<file path="src/rtl/riego_pkg.sv">
// Shared state codes and default thresholds for the irrigation controller.
package riego_pkg;

  typedef enum logic [1:0] {
    ST_IDLE    = 2'd0,
    ST_CONFIRM = 2'd1,
    ST_REGANDO = 2'd2,
    ST_LOCKOUT = 2'd3
  } estado_t;

  localparam int unsigned DEF_HUM_W     = 12;
  localparam int unsigned DEF_DRY_TH    = 1000;
  localparam int unsigned DEF_WET_TH    = 2000;
  localparam int unsigned DEF_N_CONFIRM = 4;
  localparam int unsigned DEF_MIN_ON    = 50_000_000;
  localparam int unsigned DEF_MAX_ON    = 1_500_000_000;
  localparam int unsigned DEF_LOCKOUT   = 500_000_000;

endpackage

</file>
<file path="src/rtl/contador_ciclos.sv">
// Saturating cycle counter with synchronous clear and terminal-count flag.
module contador_ciclos #(
  parameter int unsigned W  = 8,
  parameter int unsigned TC = 1
) (
  input  logic         clk,
  input  logic         rst_n,
  input  logic         clear,
  input  logic         en,
  output logic [W-1:0] count,
  output logic         tc_c
);

  always_ff @(posedge clk or negedge rst_n) begin
    if (!rst_n) begin
      count <= '0;
    end else if (clear) begin
      count <= '0;
    end else if (en && (count != '1)) begin
      count <= count + W'(1);
    end
  end

  assign tc_c = (count == W'(TC));

endmodule

</file>
<file path="src/rtl/control_riego.sv">
// Soil-moisture irrigation controller: confirm dryness, water with min/max time, then rest.
module control_riego
  import riego_pkg::*;
#(
  parameter int unsigned HUM_W     = DEF_HUM_W,
  parameter int unsigned DRY_TH    = DEF_DRY_TH,
  parameter int unsigned WET_TH    = DEF_WET_TH,
  parameter int unsigned N_CONFIRM = DEF_N_CONFIRM,
  parameter int unsigned MIN_ON    = DEF_MIN_ON,
  parameter int unsigned MAX_ON    = DEF_MAX_ON,
  parameter int unsigned LOCKOUT   = DEF_LOCKOUT
) (
  input  logic             clk,
  input  logic             rst_n,
  input  logic             enable,
  input  logic             hum_valid,
  input  logic [HUM_W-1:0] hum,
  input  logic             err_clr,
  output logic             regar,
  output logic [1:0]       estado,
  output logic             timeout_err
);

  localparam int unsigned DRY_W = $clog2(N_CONFIRM + 1);
  localparam int unsigned ON_W  = $clog2(MAX_ON + 1);
  localparam int unsigned LK_W  = $clog2(LOCKOUT + 1);

  estado_t          state, state_next;
  logic [DRY_W-1:0] dry_cnt, dry_next;
  logic [ON_W-1:0]  on_cnt;
  logic [LK_W-1:0]  lk_cnt_unused;
  logic             on_tc, lk_tc;
  logic             tmo_set;
  logic             is_dry, is_wet;
  logic             on_en, lk_en;

  assign is_dry = (hum < HUM_W'(DRY_TH));
  assign is_wet = (hum >= HUM_W'(WET_TH));
  assign on_en  = (state == ST_REGANDO);
  assign lk_en  = (state == ST_LOCKOUT);

  // Timers restart from zero whenever their state is not active.
  contador_ciclos #(.W(ON_W), .TC(MAX_ON - 1)) u_on_timer (
    .clk   (clk),
    .rst_n (rst_n),
    .clear (!enable || !on_en),
    .en    (on_en),
    .count (on_cnt),
    .tc_c  (on_tc)
  );

  contador_ciclos #(.W(LK_W), .TC(LOCKOUT - 1)) u_lk_timer (
    .clk   (clk),
    .rst_n (rst_n),
    .clear (!enable || !lk_en),
    .en    (lk_en),
    .count (lk_cnt_unused),
    .tc_c  (lk_tc)
  );

  always_ff @(posedge clk or negedge rst_n) begin
    if (!rst_n) begin
      state       <= ST_IDLE;
      dry_cnt     <= '0;
      regar       <= 1'b0;
      timeout_err <= 1'b0;
    end else begin
      state   <= state_next;
      dry_cnt <= dry_next;
      regar   <= (state_next == ST_REGANDO);
      if (tmo_set) begin
        timeout_err <= 1'b1;
      end else if (err_clr) begin
        timeout_err <= 1'b0;
      end
    end
  end

  assign estado = state;

  always_comb begin
    state_next = state;
    dry_next   = dry_cnt;
    tmo_set    = 1'b0;
    if (!enable) begin
      state_next = ST_IDLE;
      dry_next   = '0;
    end else begin
      case (state)
        ST_IDLE: begin
          if (hum_valid && is_dry) begin
            if (N_CONFIRM == 1) begin
              state_next = ST_REGANDO;
            end else begin
              state_next = ST_CONFIRM;
              dry_next   = DRY_W'(1);
            end
          end
        end
        ST_CONFIRM: begin
          if (hum_valid) begin
            if (!is_dry) begin
              state_next = ST_IDLE;
              dry_next   = '0;
            end else if (dry_cnt == DRY_W'(N_CONFIRM - 1)) begin
              state_next = ST_REGANDO;
              dry_next   = '0;
            end else begin
              dry_next = dry_cnt + DRY_W'(1);
            end
          end
        end
        ST_REGANDO: begin
          // Wet-stop takes priority over expiry and leaves the error flag alone.
          if (hum_valid && is_wet && (on_cnt >= ON_W'(MIN_ON))) begin
            state_next = ST_LOCKOUT;
          end else if (on_tc) begin
            state_next = ST_LOCKOUT;
            tmo_set    = 1'b1;
          end
        end
        ST_LOCKOUT: begin
          if (lk_tc) begin
            state_next = ST_IDLE;
          end
        end
        default: state_next = ST_IDLE;
      endcase
    end
  end

endmodule

</file>
<file path="config.mk">
export PLATFORM = ihp-sg13g2
export DESIGN_NAME = control_riego
export DESIGN_NICKNAME = d
export VERILOG_FILES = /design/src/rtl/riego_pkg.sv /design/src/rtl/contador_ciclos.sv /design/src/rtl/control_riego.sv
export SDC_FILE = /design/constraint.sdc
export NUM_CORES = 1
export LEC_CHECK = 0
export ABC_AREA = 1
export BUFFER_PORTS_ARGS = -buffer_cell sg13g2_buf_4
export CORE_ASPECT_RATIO = 1.75
export CORE_UTILIZATION = 61
export DETAILED_ROUTE_END_ITERATION = 8
export PLACE_DENSITY = 0.81
export SYNTH_ARGS = -nofsm -noshare
export SYNTH_HDL_FRONTEND = slang
export SYNTH_HIERARCHICAL = 1
export SYNTH_SLANG_ARGS = --single-unit
</file>
<file path="constraint.sdc">
create_clock -name clk -period 3.6 [get_ports clk]
set_clock_uncertainty 0.2 [all_clocks]
set_input_delay 0.36 -clock clk [delete_from_list [all_inputs] [get_ports clk]]
set_output_delay 0.36 -clock clk [all_outputs]
set_load 0.01 [all_outputs]
</file>
Yosys cells after proc, flatten, opt, wreduce, memory -nomap -nowiden
Cells that the tools add are included.

Reductions and logical operators: 15. Order comparisons: 3. Eq/ne operators: 12. Bitwise gates (word level): 0. Shifts and indexed selects: 0. Add/subtract/negate cells: 3. Multipliers: 0. Div/mod/pow operators: 0. Muxes and demuxes: 25.

Operators by type and width (count): 31-bit 2-to-1 mux (2); 29-bit 2-to-1 mux (2); 31-bit by 1-bit adder with 31-bit output (second input constant) (1); 31-bit == test (second input constant) (1); 31-bit by 26-bit greater-or-equal comparator with 1-bit output (second input constant) (1); 31-bit != test (second input constant) (1); 29-bit by 1-bit adder with 29-bit output (second input constant) (1); 29-bit == test (second input constant) (1); 29-bit != test (second input constant) (1); 2-bit 2-to-1 mux (8); 3-bit 2-to-1 mux (5); 12-bit by 11-bit greater-or-equal comparator with 1-bit output (second input constant) (1); 12-bit by 10-bit < comparator with 1-bit output (second input constant) (1); 2-bit one-hot mux with 4 select lines (1); 2-bit == test (second input constant) (3); 1-bit 2-to-1 mux (6); 3-bit != test (second input constant) (2); 3-bit one-hot mux with 2 select lines (1); 2-bit nonzero test (3); 1-bit logical AND (5); 3-bit by 1-bit adder with 3-bit output (second input constant) (1); 3-bit by 2-bit == test with 1-bit output (second input constant) (1); 1-bit logical NOT (3); 3-bit by 1-bit != test with 1-bit output (second input constant) (1); 4 further kinds (5).

Memory bits (read-only): 0. Latch bits: 0. Memory bits (writable): 0. Register bits: 67. Memories: 0. Bits of input ports: 17. Logic and storage cells: 64. Output and inout port bits: 4.

Logic depth before layout (Yosys ltp)
Gate-level depths: netlist of the first run.

Depth after elaboration: 7. Depth in mapped cells: 17. Mapped depth without buffers: 15.

Cells and area by module
The synthesis of the first run kept the hierarchy.

Modules (own cells, without submodules): contador_ciclos (u_on_timer) (cells an instance 259, instances 1, area an instance 3452.8 um2, sequential area each 1518.7 um2); contador_ciclos (u_lk_timer) (cells an instance 237, instances 1, area an instance 3158.9 um2, sequential area each 1420.7 um2); control_riego (cells an instance 83, instances 1, area an instance 959.7 um2, sequential area each 342.9 um2).

Least setup slack after synthesis of the first run
OpenSTA, ideal clock, no wires.

Kind: register -> register. Start: reg u_on_timer.count[2]. End: reg u_on_timer.count[16]. Library setup time: 0.119 ns. Cell stages (with the launch flop): 18. Setup slack: 1.007 ns. Buffers on the path: 2. Arrival: 2.274 ns. Data required time: 3.281 ns. Period minus slack after synthesis: 2.593 ns. Cell sequence: dfrbpq_1 nand3_1 nor3_2 nand4_1 nor3_2 nand4_1 nor3_2 nand4_1 nor3_2 nand4_1 nor3_2 nand4_1 buf_2 nand2_2 nand2_2 buf_4 nand2_1 nand2_1.

Cells in the longest elaborated chain, start to end: 3. Elaborated cells between the ends (all ways): 6. Classes of those cells: add/sub (1); eq/ne (1); mux (2); reduce/logical (2).

RTL lines: from (decl) (RTL line contador_ciclos.sv:10) `output logic [W-1:0] count,`; from (signal assigned) (RTL line contador_ciclos.sv:20) `count <= count + W'(1);`; 31-bit by 1-bit adder with 31-bit output / 31-bit != test (equally long branches) (RTL line contador_ciclos.sv:20, contador_ciclos.sv:19); 31-bit 2-to-1 mux / 1-bit logical AND (equally long branches) (RTL line contador_ciclos.sv:19) `end else if (en && (count != '1)) begin`; 31-bit 2-to-1 mux / 2-bit nonzero test (equally long branches).

Several ways; a longest one is shown, not always the timed one. The select of a mux whose other input is x is not followed. A chain may end at the register's enable or synchronous reset.

Final worst setup path of the first run
Same ends and word-level chain as after synthesis.

==> results.cfg, run 1 <==
[sta]
worst_pin_slew_ps = 410
finalWorstSetupSlack_ps = 368
finalCriticalPeriod_ps = 3230
final-hold-violation-count = 0
min_period_over_period = 0.898
setup_tns_ps = 0
whs_ps = 46.9
fmax_mhz = 309
rsz0062_at_grt = no
relSlewSlack = 0.836
finalMaxSlewViolations = 0
setup_viol = 0
fanout_violations = 1

[global_route]
grt_max_degree = 17
grt_first_pass_wirelength_um = 23400
antenna_found_initial = 0
grt.overflow.total = 0
grt_use_total = 0.0949
grt_pass1_vias = 3718

[yosys]
synth_area_um2 = 7570
synth-simple-area-share = 0.415
syn_inst = 579
synth_top_cell_by_area = dfrbpq_1
synth_comb_area_leader = simple AND/OR/NAND/NOR gates
synth_top_area_frac = 0.434
synth_xor_area_frac = 0.0230
yosysUniqueCellTypes = 26
syn-num-nets = 596
synth_compound_area_frac = 0.0496
synthMuxAreaShare = 0
ys_seq_elements = 67
syn_avg_cell_area_um2 = 13.1
yosysWarnings = 5
synth_sequential_area_ratio = 0.434
synthTopCellsByArea = dfrbpq_1 (43%), nand2_1 (13%), nand3_1 (7.3%)

[finish]
diodes = 0
final_area_um2 = 8770
stdcell_count = 649
seq_area_um2 = 3280
syn_to_final_growth_pct = 15.8
drive_gt1_frac = 0.0832
fillers = 576
layout_commonest_cell = nand2_1
multi_input_area_um2 = 3690
final_cell_mix = nand2_1 (137), inv_1 (83), dfrbpq_1 (67)
fin_nets = 655

[clock_network]
cts-buffers-inserted = 17
cts_buffer_depth = 2
cts.sinks = 67
htree_num_levels = 4
cts_tree = done
cts_hold_buf = 0
cts_setup_buffers = 0
cts_resized = 0
cts.clk_slew.worst_paths_ps = 30
insertion_delay_ps = 290
clock-root-buffer = buf_8

[floorplanning]
nWellTaps = 0
fp.coreArea_um2 = 12000
die_x_um = 119
row_count = 38
initial_core_util = 0.631
die_height_um = 182
dieArea_um2 = 21700
ioPinCount = 21

[critical_path]
endpoint_kind = flip-flop
cp.arrival_ps = 3210
path_max_fanout = 8
worstSetupPathType = reg2reg
worst_setup_path_start_kind = flip-flop
worstPathRequired_ps = 3570

[drt]
vias_per_cell = 6.42
dr_total_vias = 4166
drc = 0
drtPass1Iterations = 4
antenna_left = 0
drt_iter0_drc = 374
routed_wl_um = 14100
wl_per_cell_um = 21.7

[placement]
dp.cells = 619
dpl.hpwl_um = 10800
port_buffers = 17
place_area_um2 = 7950
pre_cts_slack_ps = 491
place_congestion = 0.436

[power_and_ir_drop]
power_density_nw_per_um2 = 227
clockPowerShare = 0.475
internal_power_w = 0.00170
ir_drop_uv = 6220
p_comb_frac = 0.016
p_sw_w = 0.000290
seqPwrFrac = 0.509
switching_share = 0.146
leakagePower_nw = 247

[run_status]
violations = fanout limit
outcome = finished, violations left

[min_path]
hold_path_class = in2async

[flow_run]
max_cap_viol_count = 0
## critical path, stage by stage, from the launching register on
cell and delay (ps):
dfrbpq_1 210, nand3_1 140, nor3_2 160, nand4_1 230, nor3_2 210, nand4_1 220
nor3_2 210, nand4_1 260, nor3_2 220, nand4_1 200, nor3_2 130, nand4_1 160
nand2_2 120, buf_2 140, buf_1 140, nand3_1 100, nand2_1 50
## per-layer routing
layer	GRT usage	vias to the layer above	wire length, µm
Metal2	0.295	1896	8620
Metal3	0.106	163	4500
Metal1	-	2107	-
Metal5	0	-	0
Metal4	0.000213	0	990
## worst paths after layout
| path | from | endpoint | slack (ps) | cells after the start |
|---|---|---|---|---|
| worst max-delay path | u_on_timer/count[2] | u_on_timer/count[16] | 370 | 16 |
| worst min-delay path | rst_n | u_on_timer/count[3] | 50 | 1 |
| worst max register to register | u_on_timer/count[2] | u_on_timer/count[16] | 370 | 16 |
| worst min register to register | u_lk_timer/count[6] | u_lk_timer/count[6] | 90 | 2 |
| max in group asynchronous | rst_n | estado[0] | 2430 | 4 |
| min in group clk | err_clr | timeout_err | 70 | 3 |
## power groups by stage
stage	logic (W)	clock network, W	registers, W
5_1_grt	0.0000341	0.000994	0.00101
2_1_floorplan	0.00000820	0	0.00102
4_1_cts	0.0000312	0.000957	0.00101
3_3_place_gp	0.0000302	0	0.00102
3_5_place_dp	0.0000310	0	0.00102
6_report	0.0000309	0.000945	0.00101
## cells in the mapped netlist, drive strengths merged
| cell | n |
|---|---|
| a21oi | 26 |
| nor2 | 53 |
| and3 | 1 |
| a22oi | 2 |
| nand4 | 35 |
| o21ai | 13 |
| and2 | 4 |
| xnor2 | 7 |
| nor2b | 8 |
| nand2 | 143 |
| nand3 | 61 |
| nand2b | 4 |
| and4 | 1 |
| nor3 | 46 |
| dfrbpq | 67 |
| buf | 24 |
| nor4 | 9 |
| inv | 70 |
| xor2 | 5 |
## cell families after synthesis
logic type,after synthesis
simple gates,365
xor+xnor,12
flops,67
compound gates,41
buf+inv,94
## sequential cells by signal, summed over array words and instances (netlist names)
register          cells
u_lk_timer/count     29
regar                 1
estado                2
dry_cnt               3
u_on_timer/count     31
timeout_err           1
## metrics by stage
step | util | power, W
3_3_place_gp | 0.662 | 0.00105
4_1_cts | 0.731 | 0.00200
6_report | 0.731 | 0.00199
5_1_grt | 0.731 | 0.00204
2_1_floorplan | - | 0.00103
3_5_place_dp | 0.662 | 0.00105
## layout make-up
class	instances	area share
Multi-Input combinational cell	418	0.421
Sequential cell	67	0.374
Clock inverter	13	0.00807
Inverter	70	0.0435
Clock buffer	17	0.0855
Timing Repair Buffer	64	0.0673
Power figures use the tool's default switching activity.
==> run 2, diff against run 1 <==
- CORE_MARGIN: not set -> 17
==> results.cfg, run 2 (synthesis gave the netlist of run 1 again) <==
[run_status]
outcome = finished, violations left
violations = fanout limit

[drt]
wl_metal4_um = 962
wl_per_cell_um = 21.7
antenna_left = 0
drt_iter0_drc = 354
dr_total_vias = 4197
routed_wl_um = 14100
vias_per_cell = 6.47
drtPass1Iterations = 4
drc = 0
wl_metal3_um = 4550
wl_metal2_um = 8600

[clock_network]
cts_setup_buffers = 0
cts_hold_buf = 0
cts_tree = done
cts.clk_slew.worst_paths_ps = 30
cts_buffer_depth = 2
clock-root-buffer = buf_8
cts.sinks = 67
htree_num_levels = 4
cts-buffers-inserted = 17
cts_resized = 0
insertion_delay_ps = 300

[sta]
min_period_over_period = 0.902
fmax_mhz = 308
setup_tns_ps = 0
finalMaxSlewViolations = 0
worst_pin_slew_ps = 406
relSlewSlack = 0.838
setup_viol = 0
fanout_violations = 1
final-hold-violation-count = 0
rsz0062_at_grt = no
finalCriticalPeriod_ps = 3250

[power_and_ir_drop]
power_density_nw_per_um2 = 227
leakagePower_nw = 245
ir_drop_uv = 3260
power.total_w = 0.00199

[global_route]
grt_pass1_vias = 3739
grt_first_pass_wirelength_um = 23600
grt_use_metal3 = 0.106
grt_max_degree = 17
grt-busiest-layer = Metal2
grt_use_total = 0.0970
use_metal2 = 0.305
grt.overflow.total = 0
metal4_usage = 0
antenna_found_initial = 0

[floorplanning]
die_height_um = 181
dieArea_um2 = 21400
fp.coreArea_um2 = 12000
die_x_um = 118
ioPinCount = 21
nWellTaps = 0
row_count = 38
initial_core_util = 0.631

[finish]
drive_gt1_frac = 0.0847
syn_to_final_growth_pct = 15.8
reg_top3 = u_on_timer/count (31), u_lk_timer/count (29), dry_cnt (3)
largest_reg_flops = 31
final_cell_mix = nand2_1 (137), inv_1 (83), dfrbpq_1 (67)
diodes = 0
layout_commonest_cell = nand2_1
largest_register = u_on_timer/count
fin_nets = 655

[critical_path]
r2r_start = u_on_timer/count[0]
worstSetupPathType = reg2reg
worstSetupStartpoint = u_on_timer/count[0]
cp.arrival_ps = 3220
endpoint_kind = flip-flop
worst_setup_path_start_kind = flip-flop
reg2reg_depth = 16
worstPathRequired_ps = 3580
path_max_fanout = 7

[placement]
place_congestion = 0.458
dpl.hpwl_um = 10700
port_buffers = 17

[min_path]
hold_path_class = in2async

[flow_run]
max_cap_viol_count = 0
run 2: changes by cell type in the layout (fill, tap and decap cells not counted):
cell	before	now
buf_2	1	2
buf_1	46	45
run 2: layout make-up:
class | instances | area (µm²)
clock inverters | 13 | 70.8
fillers | 585 | 3230
inverters | 70 | 381
repair buffers | 64 | 591
flip-flops and latches | 67 | 3280
multi-input cells | 418 | 3690
clock buffers | 17 | 749
run 2: layer usage:
layer,vias up,share of wire
Metal1,2101,-
Metal2,1916,0.61
Metal3,178,0.32
Metal4,2,0.068
Metal5,-,0.000071
run 2: worst max-delay path: stages (launching register included):
cell and delay (ps):
dfrbpq_1 220, nand3_1 130, nor3_2 150, nand4_1 200, nor3_2 220, nand4_1 230, nor3_2 210, nand4_1 300
nor3_2 230, nand4_1 190, nor3_2 130, nand4_1 160, nand2_2 80, buf_1 170, buf_1 170, nand3_1 100
nand2_1 50
run 2: final timing paths:
path	end	slack, ps
setup / recovery	u_on_timer/count[11]	350
min in group clk	timeout_err	70
setup reg to reg	u_on_timer/count[11]	350
hold reg to reg	dry_cnt[2]	70
max in group asynchronous	u_lk_timer/count[21]	2210
hold / removal	u_on_timer/count[4]	50
run 2: metrics by stage:
step | cells | area, µm² | setup WS [ps] | utilization | hold WS, ps
after floorplan | 579 | 7570 | 1010 | - | 52.0
after global placement | 619 | 7950 | 477 | 0.663 | 63.6
after detailed placement | 619 | 7950 | 424 | 0.663 | 67.0
after CTS | 649 | 8770 | 378 | 0.731 | 31.4
after global routing | 649 | 8770 | 31.9 | 0.731 | 19.8
final | 649 | 8770 | 353 | 0.731 | 46.3
run 2: power breakdown:
part,internal (W),switching [W]
Combinational,0.0000128,0.0000180
Clock,0.000675,0.000274
Sequential,0.00101,0.00000181
==> run 3, diff against run 2 <==
- clock period: 3.6 -> 3.9 ns (I/O delays scaled with it)
==> results.cfg, run 3 (synthesis gave the netlist of run 1 again) <==
[run_status]
outcome = finished, violations left
violations = fanout limit

[placement]
place_congestion = 0.452
place_area_um2 = 7880
port_buffers = 17
dpl.hpwl_um = 10700
pre_cts_slack_ps = 485

[global_route]
grt_first_pass_wirelength_um = 23900
antenna_found_initial = 0
grt_pass1_vias = 3791
grt.overflow.total = 0
grt_use_total = 0.0971
grt_max_degree = 17

[sta]
rsz0062_at_grt = no
min_period_over_period = 0.885
relSlewSlack = 0.797
finalCriticalPeriod_ps = 3450
setup_tns_ps = 0
setup_viol = 0
fanout_violations = 1
finalWorstSetupSlack_ps = 449
fmax_mhz = 290
final-hold-violation-count = 0
worst_pin_slew_ps = 509
finalMaxSlewViolations = 0

[critical_path]
slowest_stage = nand4_1
worstSetupPathType = reg2reg
worstSetupStartpoint = u_lk_timer/count[0]
worstPathRequired_ps = 3870
endpoint_kind = flip-flop
r2r_start = u_lk_timer/count[0]
cp.arrival_ps = 3430
path_buf_inv = 1
worst_setup_path_start_kind = flip-flop
max_stage_delay_ps = 480
cp_cell_sequence = nand2_2 -> nor3_2 -> nand4_1 -> nor3_2 -> nand4_1 -> nor3_2 -> nand4_1 -> nor3_2 -> nand4_1 -> nand2_2 -> nand2_2 -> buf_1 -> nand2_1 -> nand2_1
critPathTopFamily = simple AND/OR/NAND/NOR gates
path_max_fanout = 8

[floorplanning]
nWellTaps = 0
fp.coreArea_um2 = 12000
dieArea_um2 = 21400
die_height_um = 181
ioPinCount = 21
initial_core_util = 0.631
die_x_um = 118
row_count = 38

[finish]
fin_util = 0.725
final_area_um2 = 8700
largest_register = u_on_timer/count
diodes = 0
final_cell_mix = nand2_1 (137), inv_1 (83), dfrbpq_1 (67)
syn_to_final_growth_pct = 14.9
layout_commonest_cell = nand2_1
largest_reg_flops = 31
fillers = 583
fin_nets = 646
drive_gt1_frac = 0.0828
reg_top3 = u_on_timer/count (31), u_lk_timer/count (29), dry_cnt (3)

[drt]
vias_per_cell = 6.46
drt_iter0_drc = 311
drc = 0
wl_metal3_um = 4530
routed_wl_um = 14300
wl_metal2_um = 8680
antenna_left = 0
dr_total_vias = 4132
drtPass1Iterations = 4
wl_per_cell_um = 22.4
wl_metal4_um = 1130

[power_and_ir_drop]
power.total_w = 0.00184
leakagePower_nw = 249
ir_drop_uv = 2490
power_density_nw_per_um2 = 211

[clock_network]
cts_setup_buffers = 0
cts_hold_buf = 0
cts_tree = done
cts-buffers-inserted = 17
cts.sinks = 67
clock-root-buffer = buf_8
cts_buffer_depth = 2
cts_resized = 0
insertion_delay_ps = 290
htree_num_levels = 4
cts.clk_slew.worst_paths_ps = 30

[min_path]
hold_path_class = reg2reg
min_from = dry_cnt[2]

[flow_run]
max_cap_viol_count = 0
-- run 3: cell count changes in the layout (fill, tap and decap cells not counted) --
cell / change
buf_1: -7
buf_2: -2
-- run 3: layout make-up --
cell class	instances	area, µm²	share of cell area
multi-input cells	418	3690	0.425
repair buffers	55	523	0.0601
clock buffers	17	749	0.0861
clock inverters	13	70.8	0.00813
inverters	70	381	0.0438
flip-flops and latches	67	3280	0.377
-- run 3: metrics by stage --
stage / instances / hold slack, ps
finish: 640 / 78.1
global route: 640 / 82.7
CTS: 640 / 74.6
detailed placement: 610 / 69.0
global placement: 610 / 65.4
floorplan: 579 / 52.0
-- run 3: routing by layer --
layer | track usage | part of all wire
Metal5 | 0 | 0
Metal4 | 0.000863 | 0.079
Metal3 | 0.107 | 0.32
Metal2 | 0.304 | 0.61
-- run 3: final timing paths --
kind	slack [ps]	end	depth (start not counted)
max in group asynchronous	2410	u_lk_timer/count[18]	5
setup reg to reg	450	u_lk_timer/count[25]	14
min in group asynchronous	110	u_on_timer/count[3]	1
setup / recovery	450	u_lk_timer/count[25]	14
hold reg to reg	80	dry_cnt[2]	2
hold / removal	80	dry_cnt[2]	2
-- run 3: worst min-delay path, cell delays in order (launching register included) --
cell and delay (ps):
dfrbpq_1 170, inv_1 40, nor2_1 40
-- run 3: power breakdown --
group | internal, W | switching, W | total [W]
combinational | 0.0000116 | 0.0000169 | 0.0000286
clock | 0.000623 | 0.000251 | 0.000873
sequential | 0.000933 | 0.00000171 | 0.000935
total | 0.00157 | 0.000269 | 0.00184
